## config.mk

```make
export PLATFORM = ihp-sg13g2
export DESIGN_NAME = mem_arbiter_flat
export DESIGN_NICKNAME = d
export VERILOG_FILES = /design/src/rtl/mem_arbiter_if.sv /design/src/rtl/mem_arbiter.sv /design/src/flat_wrapper.sv
export SDC_FILE = /design/constraint.sdc
export NUM_CORES = 1
export LEC_CHECK = 0
export ABC_AREA = 1
export BUFFER_PORTS_ARGS = -buffer_cell sg13g2_buf_2
export CORE_MARGIN = 20
export CORE_UTILIZATION = 50
export DETAILED_ROUTE_END_ITERATION = 8
export GPL_ROUTABILITY_DRIVEN = 0
export PLACE_DENSITY = 0.83
export SYNTH_ARGS = -nofsm -noshare
export SYNTH_HDL_FRONTEND = slang
export SYNTH_SLANG_ARGS = --single-unit
export TNS_END_PERCENT = 50
```

## constraint.sdc

```tcl
create_clock -name clk -period 2.1 [get_ports clk]
set_input_delay 0.105 -clock clk [delete_from_list [all_inputs] [get_ports clk]]
set_output_delay 0.105 -clock clk [all_outputs]
set_load 0.01 [all_outputs]
```

## src/rtl/mem_arbiter_if.sv

```systemverilog
// mem_arbiter_if: pipeline request/response and memory bus signals of the unified-memory arbiter
interface mem_arbiter_if;
    logic        ireq;
    logic [31:0] iaddr;
    logic        drd;
    logic        dwe;
    logic [31:0] daddr;
    logic [31:0] dwdata;
    logic        mem_req;
    logic        mem_we;
    logic [31:0] mem_addr;
    logic [31:0] mem_wdata;
    logic [31:0] mem_rdata;
    logic        mem_ready;
    logic [31:0] instr;
    logic        irdy;
    logic [31:0] drdata;
    logic        drdy;
    logic        stallI;
    logic        stallM;
    logic        err;
    modport master (
        output ireq, iaddr, drd, dwe, daddr, dwdata, mem_rdata, mem_ready,
        input  mem_req, mem_we, mem_addr, mem_wdata, instr, irdy, drdata, drdy, stallI, stallM, err
    );
    modport slave (
        input  ireq, iaddr, drd, dwe, daddr, dwdata, mem_rdata, mem_ready,
        output mem_req, mem_we, mem_addr, mem_wdata, instr, irdy, drdata, drdy, stallI, stallM, err
    );
endinterface

```

## src/rtl/mem_arbiter.sv

```systemverilog
// mem_arbiter: shares one memory port between fetch and data sides, D first, with a watchdog
module mem_arbiter #(
    parameter int TIMEOUT = 255
) (
    input logic         clk,
    input logic         reset,
    mem_arbiter_if.slave bus
);
    typedef enum logic [1:0] {IDLE, IBUSY, DBUSY, RESP} state_t;
    localparam logic [7:0] LAST = 8'(TIMEOUT - 1);

    state_t      state, stateNext;
    logic [7:0]  wdog;
    logic [31:0] memAddr, memWdata, instrReg, drdataReg;
    logic        memWe, irdyReg, drdyReg, errReg;
    logic        dreq, busy, expired, done;

    assign dreq    = bus.drd | bus.dwe;
    assign busy    = (state == IBUSY) || (state == DBUSY);
    assign expired = !bus.mem_ready && (wdog == LAST);
    assign done    = bus.mem_ready || expired;

    // state register
    always_ff @(posedge clk or negedge reset)
        if (!reset) state <= IDLE;
        else        state <= stateNext;

    // next state: D has priority in IDLE, RESP always returns to IDLE without granting
    always_comb begin
        stateNext = state;
        case (state)
            IDLE:    stateNext = dreq ? DBUSY : bus.ireq ? IBUSY : IDLE;
            IBUSY,
            DBUSY:   stateNext = done ? RESP : state;
            default: stateNext = IDLE;
        endcase
    end

    // grant latching, watchdog, data capture and one-cycle done pulses
    always_ff @(posedge clk or negedge reset) begin
        if (!reset) begin
            wdog      <= '0;
            memAddr   <= '0;
            memWdata  <= '0;
            memWe     <= 1'b0;
            instrReg  <= '0;
            drdataReg <= '0;
            irdyReg   <= 1'b0;
            drdyReg   <= 1'b0;
            errReg    <= 1'b0;
        end else begin
            irdyReg <= 1'b0;
            drdyReg <= 1'b0;
            if (state == IDLE) begin
                wdog <= '0;
                if (dreq) begin
                    memAddr  <= bus.daddr;
                    memWdata <= bus.dwdata;
                    memWe    <= bus.dwe;
                end else if (bus.ireq) begin
                    memAddr <= bus.iaddr;
                    memWe   <= 1'b0;
                end
            end else if (busy) begin
                if (done) begin
                    errReg <= errReg | expired;
                    if (state == IBUSY) begin
                        instrReg <= bus.mem_ready ? bus.mem_rdata : '0;
                        irdyReg  <= 1'b1;
                    end else begin
                        drdataReg <= bus.mem_ready ? bus.mem_rdata : '0;
                        drdyReg   <= 1'b1;
                    end
                end else begin
                    wdog <= wdog + 8'd1;
                end
            end
        end
    end

    assign bus.mem_req   = busy;
    assign bus.mem_we    = memWe;
    assign bus.mem_addr  = memAddr;
    assign bus.mem_wdata = memWdata;
    assign bus.instr     = instrReg;
    assign bus.drdata    = drdataReg;
    assign bus.irdy      = irdyReg;
    assign bus.drdy      = drdyReg;
    assign bus.err       = errReg;
    assign bus.stallI    = bus.ireq & ~irdyReg;
    assign bus.stallM    = dreq & ~drdyReg;
endmodule

```

## src/flat_wrapper.sv

```systemverilog
// flat-port wrapper written by rule: the top's interface ports become plain ports
module mem_arbiter_flat 
#(
    parameter int TIMEOUT = 255
)
  (clk, reset, bus_ireq, bus_iaddr, bus_drd, bus_dwe, bus_daddr, bus_dwdata, bus_mem_rdata, bus_mem_ready, bus_mem_req, bus_mem_we, bus_mem_addr, bus_mem_wdata, bus_instr, bus_irdy, bus_drdata, bus_drdy, bus_stallI, bus_stallM, bus_err);
  mem_arbiter_if bus_i ();
  input logic clk;
  input logic reset;
  input wire logic [$bits(bus_i.ireq)-1:0] bus_ireq;
  input wire logic [$bits(bus_i.iaddr)-1:0] bus_iaddr;
  input wire logic [$bits(bus_i.drd)-1:0] bus_drd;
  input wire logic [$bits(bus_i.dwe)-1:0] bus_dwe;
  input wire logic [$bits(bus_i.daddr)-1:0] bus_daddr;
  input wire logic [$bits(bus_i.dwdata)-1:0] bus_dwdata;
  input wire logic [$bits(bus_i.mem_rdata)-1:0] bus_mem_rdata;
  input wire logic [$bits(bus_i.mem_ready)-1:0] bus_mem_ready;
  output wire logic [$bits(bus_i.mem_req)-1:0] bus_mem_req;
  output wire logic [$bits(bus_i.mem_we)-1:0] bus_mem_we;
  output wire logic [$bits(bus_i.mem_addr)-1:0] bus_mem_addr;
  output wire logic [$bits(bus_i.mem_wdata)-1:0] bus_mem_wdata;
  output wire logic [$bits(bus_i.instr)-1:0] bus_instr;
  output wire logic [$bits(bus_i.irdy)-1:0] bus_irdy;
  output wire logic [$bits(bus_i.drdata)-1:0] bus_drdata;
  output wire logic [$bits(bus_i.drdy)-1:0] bus_drdy;
  output wire logic [$bits(bus_i.stallI)-1:0] bus_stallI;
  output wire logic [$bits(bus_i.stallM)-1:0] bus_stallM;
  output wire logic [$bits(bus_i.err)-1:0] bus_err;
  assign bus_i.ireq = bus_ireq;
  assign bus_i.iaddr = bus_iaddr;
  assign bus_i.drd = bus_drd;
  assign bus_i.dwe = bus_dwe;
  assign bus_i.daddr = bus_daddr;
  assign bus_i.dwdata = bus_dwdata;
  assign bus_i.mem_rdata = bus_mem_rdata;
  assign bus_i.mem_ready = bus_mem_ready;
  assign bus_mem_req = bus_i.mem_req;
  assign bus_mem_we = bus_i.mem_we;
  assign bus_mem_addr = bus_i.mem_addr;
  assign bus_mem_wdata = bus_i.mem_wdata;
  assign bus_instr = bus_i.instr;
  assign bus_irdy = bus_i.irdy;
  assign bus_drdata = bus_i.drdata;
  assign bus_drdy = bus_i.drdy;
  assign bus_stallI = bus_i.stallI;
  assign bus_stallM = bus_i.stallM;
  assign bus_err = bus_i.err;
  mem_arbiter #(.TIMEOUT(TIMEOUT)) u_core (.clk(clk), .reset(reset), .bus(bus_i));
endmodule
```

; ---- After elaboration in Yosys (flattened, before gate mapping)
; Cells that the tools add are included.
[word_totals]
wordCells = 58
ff_bits = 142
[classes]
mux = 20
n_eq_ne = 5
n_bitwise = 8
add_sub_neg = 1
n_reduce_logical = 14
[ops]
columns = operator, count
row1 = two-way mux 32 bit, 3
row2 = two-way mux 8 bit, 3
row3 = two-way mux 1 bit, 11
row4 = adder 8 x 1 -> 8 bit (second input constant), 1
row5 = == test 8 bit (second input constant), 1
row6 = AND reduction 4 bit, 2
row7 = AND reduction 2 bit, 3
row8 = two-way mux 2 bit, 2
row9 = NOT 1 bit, 4
row10 = case mux 2 bit (2 select lines), 1
row11 = nonzero test 2 bit, 2
row12 = AND reduction 3 bit, 1
row13 = AND 1 bit, 2
row14 = == test 2 x 1 -> 1 bit (second input constant), 1
row15 = == test 2 bit (second input constant), 1
row16 = logical NOT 2 bit, 1
row17 = logical OR 1 bit, 2
row18 = != test 2 x 1 -> 1 bit (second input constant), 1
row19 = != test 2 bit (second input constant), 1
row20 = bitwise OR 1 bit, 2
row21 = OR reduction 2 bit, 1
row22 = logical AND 1 bit, 1
row23 = logical NOT 1 bit, 1

; ---- Logic depth before layout (Yosys ltp)
; Gate-level depths: netlist of the first run.
[logic_depth]
word_depth = 6
mapped_depth = 9

; ---- Least setup slack after synthesis of the first run
; OpenSTA, ideal clock, no wires.
[synth_path]
path_type = register to register
startpoint = register u_core.wdog[2]
endpoint = register u_core.drdataReg[10], in the netlist u_core.bus.drdata[10]
slack_ps = 1131
period_less_slack_ps = 969
setup_time_ps = 128
t_arrival_ps = 841
path_stages_with_launch = 9
cell_sequence = dfrbpq_1 nand2_2 nor2_1 nand3_1 nand2_2 nand2b_2 buf_8 buf_8 o21ai_1
[synth_between]
elab_chain_cells = 4
[synth_lines]
columns = item, line
row1 = start: declaration, mem_arbiter.sv:13  ; logic [7:0] wdog;
row2 = start signal: assignment, mem_arbiter.sv:75  ; wdog <= wdog + 8'd1;
row3 = == test 8 bit, mem_arbiter.sv:20  ; assign expired = !bus.mem_ready && (wdog == LAST);
row4 = logical AND 1 bit, mem_arbiter.sv:20
row5 = logical OR 1 bit, mem_arbiter.sv:21  ; assign done = bus.mem_ready || expired;
row6 = AND reduction 4 bit (no line), -
row7 = end signal: assignment, mem_arbiter.sv:71  ; drdataReg <= bus.mem_ready ? bus.mem_rdata : '0;
row8 = end: declaration, mem_arbiter.sv:14  ; logic [31:0] memAddr, memWdata, instrReg, drdataReg;
; No other way between the ends.
; A chain may end at the register's enable or synchronous reset.

; ---- Worst setup path in the final report of the first run
[layout_path]
startpoint = input bus_dwe
endpoint = register u_core.memAddr[26], in the netlist u_core.bus.mem_addr[26]
[layout_between]
elab_chain_cells = 3
word_cells_on_any_way = 4
cone_classes = mux: 1 / bitwise: 1 / reduce/logical: 2
[layout_lines]
columns = item, line
row1 = start: declaration, flat_wrapper.sv:13  ; input wire logic [$bits(bus_i.dwe)-1:0] bus_dwe;
row2 = bitwise OR 1 bit *, mem_arbiter.sv:18  ; assign dreq = bus.drd | bus.dwe;
row3 = nonzero test 2 bit (no line), -
row4 = AND reduction 2 bit (no line), -
row5 = end signal: assignment, mem_arbiter.sv:57  ; memAddr <= bus.daddr;
row6 = end signal: assignment, mem_arbiter.sv:61  ; memAddr <= bus.iaddr;
row7 = end: declaration, mem_arbiter.sv:14
; Mark *: on every way between the ends. The rest lies on a longest branch, timed or not.

==> results of run 1 <==
## final cells by class
| class | count | area [µm²] | area share (%) |
|---|---|---|---|
| Clock buffer | 49 | 1504 | 8.997 |
| Timing Repair Buffer | 440 | 4563 | 27.30 |
| Multi-Input combinational cell | 388 | 3563 | 21.32 |
| Sequential cell | 142 | 6956 | 41.61 |
| Clock inverter | 14 | 76.20 | 0.4558 |
| Inverter | 10 | 54.43 | 0.3256 |
## cells by family after synthesis
logic type | after synthesis | share of synthesized area, %
AOI/OAI and AO/OA | 134 | 11.01
buffers and inverters | 47 | 4.904
xor gates and xnor gates | 4 | 0.5249
and+or+nand+nor | 217 | 15.27
DFF | 142 | 62.88
muxes | 33 | 5.413
## registers in the layout, summed over array words and instances (netlist names)
register and cells:
u_core.bus.drdata 32, u_core.bus.drdy 1, u_core.bus.err 1, u_core.bus.instr 32, u_core.bus.irdy 1, u_core.bus.mem_addr 32, u_core.bus.mem_wdata 32, u_core.bus.mem_we 1
u_core.state 2, u_core.wdog 8
## cell usage in the layout (no fill, tap or decap)
master	n
buf_8	33
xnor2_1	2
nand3_1	10
nor2_2	2
nor2_1	40
a21oi_1	34
buf_16	16
inv_1	24
buf_2	270
buf_1	73
xor2_1	2
dfrbpq_1	142
mux2_1	33
nand2_1	124
nand2_2	2
nor3_1	1
dlygate4sd3_1	97
a22oi_1	1
nor2b_1	3
nand2b_1	33
o21ai_1	99
nand2b_2	2
## cells in the mapped netlist (all sizes together)
cell / count
buf: 37
inv: 10
dfrbpq: 142
nand2: 126
nor2: 42
mux2: 33
a22oi: 1
nor3: 1
xor2: 2
o21ai: 99
a21oi: 34
nor2b: 3
xnor2: 2
nand3: 10
nand2b: 35
## worst min-delay path by stage
| stage | start | to | slack (ns) | cells after the start |
|---|---|---|---|---|
| 2_1_floorplan | reset | u_core.bus.drdata[0] | 0.20 | 0 |
| 3_3_place_gp | u_core.bus.instr[25] | u_core.bus.instr[25] | 0.28 | 2 |
| 6_report | bus_daddr[23] | u_core.bus.mem_addr[23] | 0.01 | 3 |
| 5_1_grt | bus_daddr[24] | u_core.bus.mem_addr[24] | 0.005 | 3 |
| 4_1_cts | bus_daddr[31] | u_core.bus.mem_addr[31] | 0.0009 | 3 |
| 3_5_place_dp | u_core.bus.instr[11] | u_core.bus.instr[11] | 0.28 | 2 |
## through the flow
stage / util (%) / cell area [µm²] / setup WS [ns] / power, mW / hold slack (ns)
3_5_place_dp: 63.62 / 13550 / 0.7344 / 8.526 / 0.2816
2_1_floorplan: - / 11060 / 1.131 / 7.158 / 0.2020
5_1_grt: 78.47 / 16720 / 0.1533 / 12.52 / 0.005277
4_1_cts: 78.39 / 16700 / 0.3976 / 11.91 / 0.0008532
6_report: 78.47 / 16720 / 0.1649 / 12.03 / 0.01082
3_3_place_gp: 63.62 / 13550 / 0.7724 / 8.431 / 0.2765
## repair_timing
item,4_1_cts,5_1_grt
endpoints found under the hold margin,121,1
gates resized for setup,0,0
hold buffers,96,1
setup buffers,0,0
## routing by layer
layer	track usage [%]	wire length (µm)
Metal5	0	0
Metal2	29.81	16580
Metal4	0.1119	1163
Metal3	18.61	14450
## critical path, cell delays in order
cell and delay [ns]:
dlygate4sd3_1 0.37, buf_2 0.09, nor2_2 0.12, buf_1 0.20
buf_1 0.19, buf_1 0.20, buf_1 0.23, nand2b_1 0.11
o21ai_1 0.05, dlygate4sd3_1 0.41, a21oi_1 0.09
## power by group
part           total [mW]  internal [mW]  switching (mW)
Clock                3.26           2.28           0.985
Sequential           5.80           5.33           0.477
Combinational        2.97           1.38            1.58
Total                12.0           8.98            3.05
==> results.txt, run 1 <==
status: finished with violations
failing checks: max-fanout violations
r2r endpoint: u_core.bus.mem_addr[26]
die area: 35620 µm²
number of global-route vias before repair: 6168
Routed Antenna Nets: 0
pwr/cell area: 719.6 nW/µm²
flop2flop setup slack: 0.56 ns
H-Tree Depth: 5
Critical Path AT: 2.17 ns
Setup TNS: 0 ns
CTS tree: built
max-fanout violation count: 1
crit path from: bus_dwe
Fin. Hold Viols: 0
Global Route Usage Sum: 11.81%
synthesized flop and latch total: 142
DRC Markers: 0
YS warnings: 1
Syn Area/Cell: 19.17 µm²
Mapped Area: 11060 µm²
Vias: 6043
Least-Margin Pin Slew: 0.2994 ns
DR vias/cell: 5.794
share of layout cells above drive strength 1: 31.16%
global-route wire length before repair: 47.63 mm
Wirelength per Cell: 30.86 µm
hpwl dp: 21.57 mm
Placeable Area: 21300 µm²
Num CTS Buffers: 49
worst skew pair latency: 0.36 ns
Final Skew: 0.01078 ns
Max FO, Critical Path: 8
Die H: 188.7 µm
worst vdd ir: 9.528 mV
Syn-to-layout area delta: 51.12%
Yosys top cell by area: dfrbpq_1
num ports: 269
initial antenna violation count: 0
Starting Density: 51.92%
IO buf count: 268
Initial DRC Count: 391
crit end category: register
final non-filler cell total: 1043
Placement Rows: 38
ant diodes: 0
clock sink count: 142
RSZ-0062 raised after global routing: false
fin nets: 1165
Netlist cell types: 21
fmax: 0.5168 GHz
DR pass1 iterations: 5
clock-pin transition on the worst setup and hold timing paths: 0.03 ns
Worst R2R Path Depth: 7
P_leak: 473.7 nW
Relative slew margins: 88.06%
Seq/Total Area, Yosys: 62.88%
worst r2r src: u_core.state[0]
Tap Count: 0
largest net degree at the start of global routing: 17
ranking of synthesized cells by area: dfrbpq_1 63%, nand2_1 8.1%, o21ai_1 8.1%, mux2_1 5.4%, a21oi_1 2.8%
max-slew violations: 0
startpoint types: input pin
Placed Cells: 883
top cell type's share of synthesized area: 62.88%
Clock Path Buffers: 3
Min-Delay Path Class: in -> reg
detailed-route wire length: 32.19 mm
Worst EP required: 2.33 ns
syn nets: 711
# fillers: 717
Post-Syn Instances: 577
min cycle time layout: 1.935 ns
final worst-path cycle share: 92.15%
Final Setup Violations: 0
number of max-cap violations: 0
total grt overflow: 0
critical path class: in -> reg
clk root buf: buf_8
CP Capture Point: u_core.bus.mem_addr[26]
Die X: 188.7 µm
No activity file was read; power rests on OpenSTA's default activity.
==> run 2, diff against run 1 <==
--- a/config.mk
+++ b/config.mk
@@ -8,10 +8,9 @@
 export ABC_AREA = 1
 export BUFFER_PORTS_ARGS = -buffer_cell sg13g2_buf_2
 export CORE_MARGIN = 20
-export CORE_UTILIZATION = 50
+export CORE_UTILIZATION = 30
 export DETAILED_ROUTE_END_ITERATION = 8
 export GPL_ROUTABILITY_DRIVEN = 0
-export PLACE_DENSITY = 0.83
 export SYNTH_ARGS = -nofsm -noshare
 export SYNTH_HDL_FRONTEND = slang
 export SYNTH_SLANG_ARGS = --single-unit
==> constraint.sdc (replaced) <==
create_clock -name clk -period 2.2 [get_ports clk]
set_input_delay 0.11 -clock clk [delete_from_list [all_inputs] [get_ports clk]]
set_output_delay 0.11 -clock clk [all_outputs]
set_load 0.01 [all_outputs]
==> run 2 against run 1 <==
Global-route usage decreased by 4.5 points. Highest routed layer unchanged. Critical path depth rose by 1. Critical path type unchanged. The flow still finishes with violations (max-fanout violations). Critical endpoint is now u_core.bus.mem_addr[29]. Largest power group unchanged. Sequential power decreased by 5.5%. Sequential share of layout area is 0.44 points lower.
==> results.txt, run 2 (same netlist as run 1, synthesis figures left out) <==
largest net degree at the start of global routing: 17
Post-CTS Resized: 0
Logic pwr share: 24.4%
Routed Metal2 length: 15.08 mm
Max FO, Critical Path: 8
hpwl dp: 21.99 mm
Final Setup Violations: 0
Final Skew: 0.005435 ns
fmax: 0.5116 GHz
Placed Cells: 885
Die H: 232.0 µm
max-slew violations: 0
CP max-delay cell: dlygate4sd3_1
Relative slew margins: 88.77%
Starting Density: 30.56%
initial antenna violation count: 0
Wirelength per Cell: 28.63 µm
P_leak: 1364 nW
total grt overflow: 0
cell breakdown of the critical path: dlygate4sd3_1 -> buf_2 -> nor2_2 -> buf_1 -> buf_1 -> buf_1 -> buf_1 -> buf_1 -> nand2b_1 -> o21ai_1 -> dlygate4sd3_1 -> a21oi_1
startpoint types: input pin
number of max-cap violations: 0
detailed-route wire length: 30.20 mm
most frequent cells in the layout: 270 x buf_2, 142 x dfrbpq_1, 124 x nand2_1
max-fanout violation count: 1
post-CTS setup buffer count: 0
clock sink count: 142
DR vias/cell: 5.388
Least-Margin Pin Slew: 0.2816 ns
clk root buf: buf_8
Syn-to-layout area delta: 52.73%
Vias: 5684
num ports: 269
Routed Antenna Nets: 0
Global Route Usage Sum: 7.283%
failing checks: max-fanout violations
Die X: 232.0 µm
DRC Markers: 0
DR pass1 iterations: 4
worst vdd ir: 5.230 mV
most common cell after layout, fill and taps aside: buf_2
crit end category: register
fin nets: 1177
Fin. Hold Viols: 0
Num CTS Buffers: 49
RSZ-0062 raised after global routing: false
P_int: 8.583 mW
final worst-path cycle share: 88.84%
status: finished with violations
share of layout cells above drive strength 1: 30.81%
min cycle time layout: 1.955 ns
Flop pwr share: 48.2%
Tap Count: 0
Metal4 WL post-DR: 544 µm
pwr/cell area: 672.9 nW/µm²
die area: 53840 µm²
global-route wire length before repair: 44.65 mm
Placeable Area: 36200 µm²
CTS tree: built
Worst EP required: 2.44 ns
final instance area: 16900 µm²
final hold slack: 0.02208 ns
H-Tree Depth: 5
Sw Ratio: 24.49%
Min-Delay Path Class: in -> async
Clock Path Buffers: 3
Initial DRC Count: 321
worst skew pair latency: 0.37 ns
Clock power frac: 27.4%
final non-filler cell total: 1055
Net Switching: 2.785 mW
placed cell area: 13570 µm²
ant diodes: 0
clock-pin transition on the worst setup and hold timing paths: 0.03 ns
final core occ: 46.68%
Metal3 Wirelength: 14.58 mm
Setup TNS: 0 ns
IO buf count: 268
critical path's most frequent cell: buf_1
critical path class: in -> reg
hold buffers post-CTS: 106
Critical Path AT: 2.19 ns
slowest stage delay, CP: 0.39 ns
number of global-route vias before repair: 5997
Placement Rows: 50
## run 2: through the flow
stage | power (mW) | worst slack, ns
floorplan | 6.833 | 1.231
global placement | 8.097 | 0.7471
detailed placement | 8.131 | 0.7148
CTS | 11.41 | 0.3785
global route | 11.90 | 0.1568
finish | 11.37 | 0.2455
## run 2: power groups by stage
stage / clock (mW) / combinational (mW) / sequential [mW]
floorplan: 0 / 1.19 / 5.64
global placement: 0 / 2.61 / 5.48
detailed placement: 0 / 2.65 / 5.48
CTS: 3.15 / 2.78 / 5.48
global route: 3.28 / 3.04 / 5.58
finish: 3.12 / 2.77 / 5.48
## run 2: layout make-up
class | instances | area (µm²)
Clock buffer | 49 | 1504
Clock inverter | 14 | 76.20
Fill cell | 2038 | 19300
Inverter | 10 | 54.43
Multi-Input combinational cell | 388 | 3563
Sequential cell | 142 | 6956
Timing Repair Buffer | 452 | 4741
## run 2: worst paths after layout
check / from / end / slack (ns) / cells past startpoint
worst max-delay path: bus_dwe / u_core.bus.mem_addr[29] / 0.25 / 12
worst min-delay path: reset / u_core.bus.mem_addr[29] / 0.02 / 1
worst max register to register: u_core.wdog[2] / u_core.bus.drdata[14] / 0.81 / 8
worst min register to register: u_core.bus.err / u_core.bus.err / 0.28 / 2
max in group asynchronous: reset / u_core.bus.drdata[25] / 1.47 / 4
min in group clk: bus_iaddr[17] / u_core.bus.mem_addr[17] / 0.02 / 4
## run 2: per-layer routing
metal,part of all wire [%],GRT usage (%),vias to the layer above
Metal5,0,0,-
Metal4,1.8,0.1291,0
Metal3,48,12.72,91
Metal2,50,16.68,2619
Metal1,-,-,2974
## run 2: worst max-delay path: cells and delay by family
kind / cells / cell delay [ns]
compound gates: 2 / 0.11
buf+inv: 8 / 1.80
simple gates: 2 / 0.18
==> run 3, diff against run 2 <==
--- a/config.mk
+++ b/config.mk
@@ -8,7 +8,7 @@
 export ABC_AREA = 1
 export BUFFER_PORTS_ARGS = -buffer_cell sg13g2_buf_2
 export CORE_MARGIN = 20
-export CORE_UTILIZATION = 30
+export CORE_UTILIZATION = 25
 export DETAILED_ROUTE_END_ITERATION = 8
 export GPL_ROUTABILITY_DRIVEN = 0
 export SYNTH_ARGS = -nofsm -noshare
==> run 3 against run 2 <==
The run still ends with max-fanout violations unresolved. Sequential share of layout area down 0.55 points. Via count increased by 1.5%. Final cell count rose by 1.2%. Critical endpoint is now u_core.bus.mem_addr[30]. Combinational power about the same. Global-route usage fell by 0.97 points. Flip-flop and latch count is the same. Clock power about the same. Register-to-register slack lost 0.03 ns. Critical path depth decreased by 1. Critical path type unchanged. Total power increased by 0.41%. Sequential power about the same.
==> results.txt, run 3 (same netlist as run 1, synthesis figures left out) <==
status: finished with violations
failing checks: max-fanout violations
placed cell area: 13570 µm²
hold buffers post-CTS: 99
RSZ-0062 raised after global routing: false
number of global-route vias before repair: 6077
post-CTS setup buffer count: 0
Least-Margin Pin Slew: 0.2494 ns
min cycle time layout: 1.827 ns
Vias: 5769
Placed Cells: 884
Num CTS Buffers: 49
Die H: 250.4 µm
Metal4 WL post-DR: 695 µm
hpwl dp: 23.36 mm
startpoint types: input pin
Die X: 250.4 µm
Global Route Usage Sum: 6.311%
final instance area: 17120 µm²
clk root buf: buf_8
Net Switching: 2.812 mW
DR vias/cell: 5.402
Tap Count: 0
share of layout cells above drive strength 1: 30.52%
Flop pwr share: 48.1%
pwr/cell area: 666.7 nW/µm²
Worst EP required: 2.45 ns
final core occ: 39.99%
Logic pwr share: 24.5%
critical path class: in -> reg
Placeable Area: 42820 µm²
Min-Delay Path Class: in -> async
most frequent cells in the layout: 270 x buf_2, 142 x dfrbpq_1, 124 x nand2_1
Metal3 Wirelength: 15.41 mm
final worst-path cycle share: 83.03%
Clock Path Buffers: 3
num ports: 269
Routed Metal2 length: 15.78 mm
Critical Path AT: 2.08 ns
max-fanout violation count: 1
Placement Rows: 54
H-Tree Depth: 5
final non-filler cell total: 1068
IO buf count: 268
Final Setup Violations: 0
worst vdd ir: 22.16 mV
Routed Antenna Nets: 0
Fin. Hold Viols: 0
total grt overflow: 0
fmax: 0.5475 GHz
P_leak: 1766 nW
detailed-route wire length: 31.88 mm
top sig layer: Metal4
number of max-cap violations: 0
largest net degree at the start of global routing: 17
initial antenna violation count: 0
Setup WS post-layout: 0.3734 ns
Final Skew: 0.01877 ns
Post-CTS Resized: 0
final hold slack: 0.02077 ns
Relative slew margins: 90.06%
clock sink count: 142
max-slew violations: 0
DR pass1 iterations: 4
fin nets: 1190
CTS tree: built
die area: 62680 µm²
clock-pin transition on the worst setup and hold timing paths: 0.03 ns
Syn-to-layout area delta: 54.80%
most common cell after layout, fill and taps aside: buf_2
P_int: 8.603 mW
Setup TNS: 0 ns
global-route wire length before repair: 44.38 mm
Max FO, Critical Path: 8
ant diodes: 0
worst skew pair latency: 0.37 ns
Initial DRC Count: 211
Clock power frac: 27.3%
Wirelength per Cell: 29.85 µm
Place WS: 0.7293 ns
crit end category: register
Starting Density: 25.84%
total power: 11.42 mW
DRC Markers: 0
Sw Ratio: 24.63%
## run 3: per-layer routing
layer | up-vias | GRT usage, %
Metal5 | - | 0
Metal4 | 0 | 0.1328
Metal3 | 89 | 11.08
Metal2 | 2687 | 14.35
Metal1 | 2993 | -
## run 3: final timing paths
kind,start,end,slack (ns),cells past startpoint
worst max register to register,u_core.state[0],u_core.bus.mem_addr[24],0.78,7
max in group asynchronous,reset,u_core.bus.mem_wdata[27],1.53,4
worst min-delay path,reset,u_core.bus.instr[17],0.02,1
min in group clk,bus_iaddr[12],u_core.bus.mem_addr[12],0.02,4
worst min register to register,u_core.bus.drdata[27],u_core.bus.drdata[27],0.29,2
worst max-delay path,bus_dwe,u_core.bus.mem_addr[30],0.37,11
## run 3: layout make-up
| class | count | area (µm²) |
|---|---|---|
| multi-input cells | 388 | 3563 |
| flip-flops and latches | 142 | 6956 |
| fillers | 2551 | 25690 |
| clock inverters | 14 | 76.20 |
| inverters | 10 | 54.43 |
| repair buffers | 465 | 4970 |
| clock buffers | 49 | 1504 |
## run 3: power groups by stage
| stage | combinational [mW] | sequential, mW | clock (mW) |
|---|---|---|---|
| after floorplan | 1.19 | 5.64 | 0 |
| after global placement | 2.64 | 5.51 | 0 |
| after detailed placement | 2.67 | 5.51 | 0 |
| after CTS | 2.79 | 5.50 | 3.17 |
| after global routing | 3.07 | 5.58 | 3.31 |
| final | 2.80 | 5.49 | 3.12 |
## run 3: worst max-delay path: stages
cell and delay, ns:
dlygate4sd3_1 0.36, buf_2 0.09, nor2_2 0.16, buf_1 0.14, buf_1 0.19, buf_1 0.21, buf_1 0.20, nand2b_1 0.10
o21ai_1 0.06, dlygate4sd3_1 0.40, a21oi_1 0.06
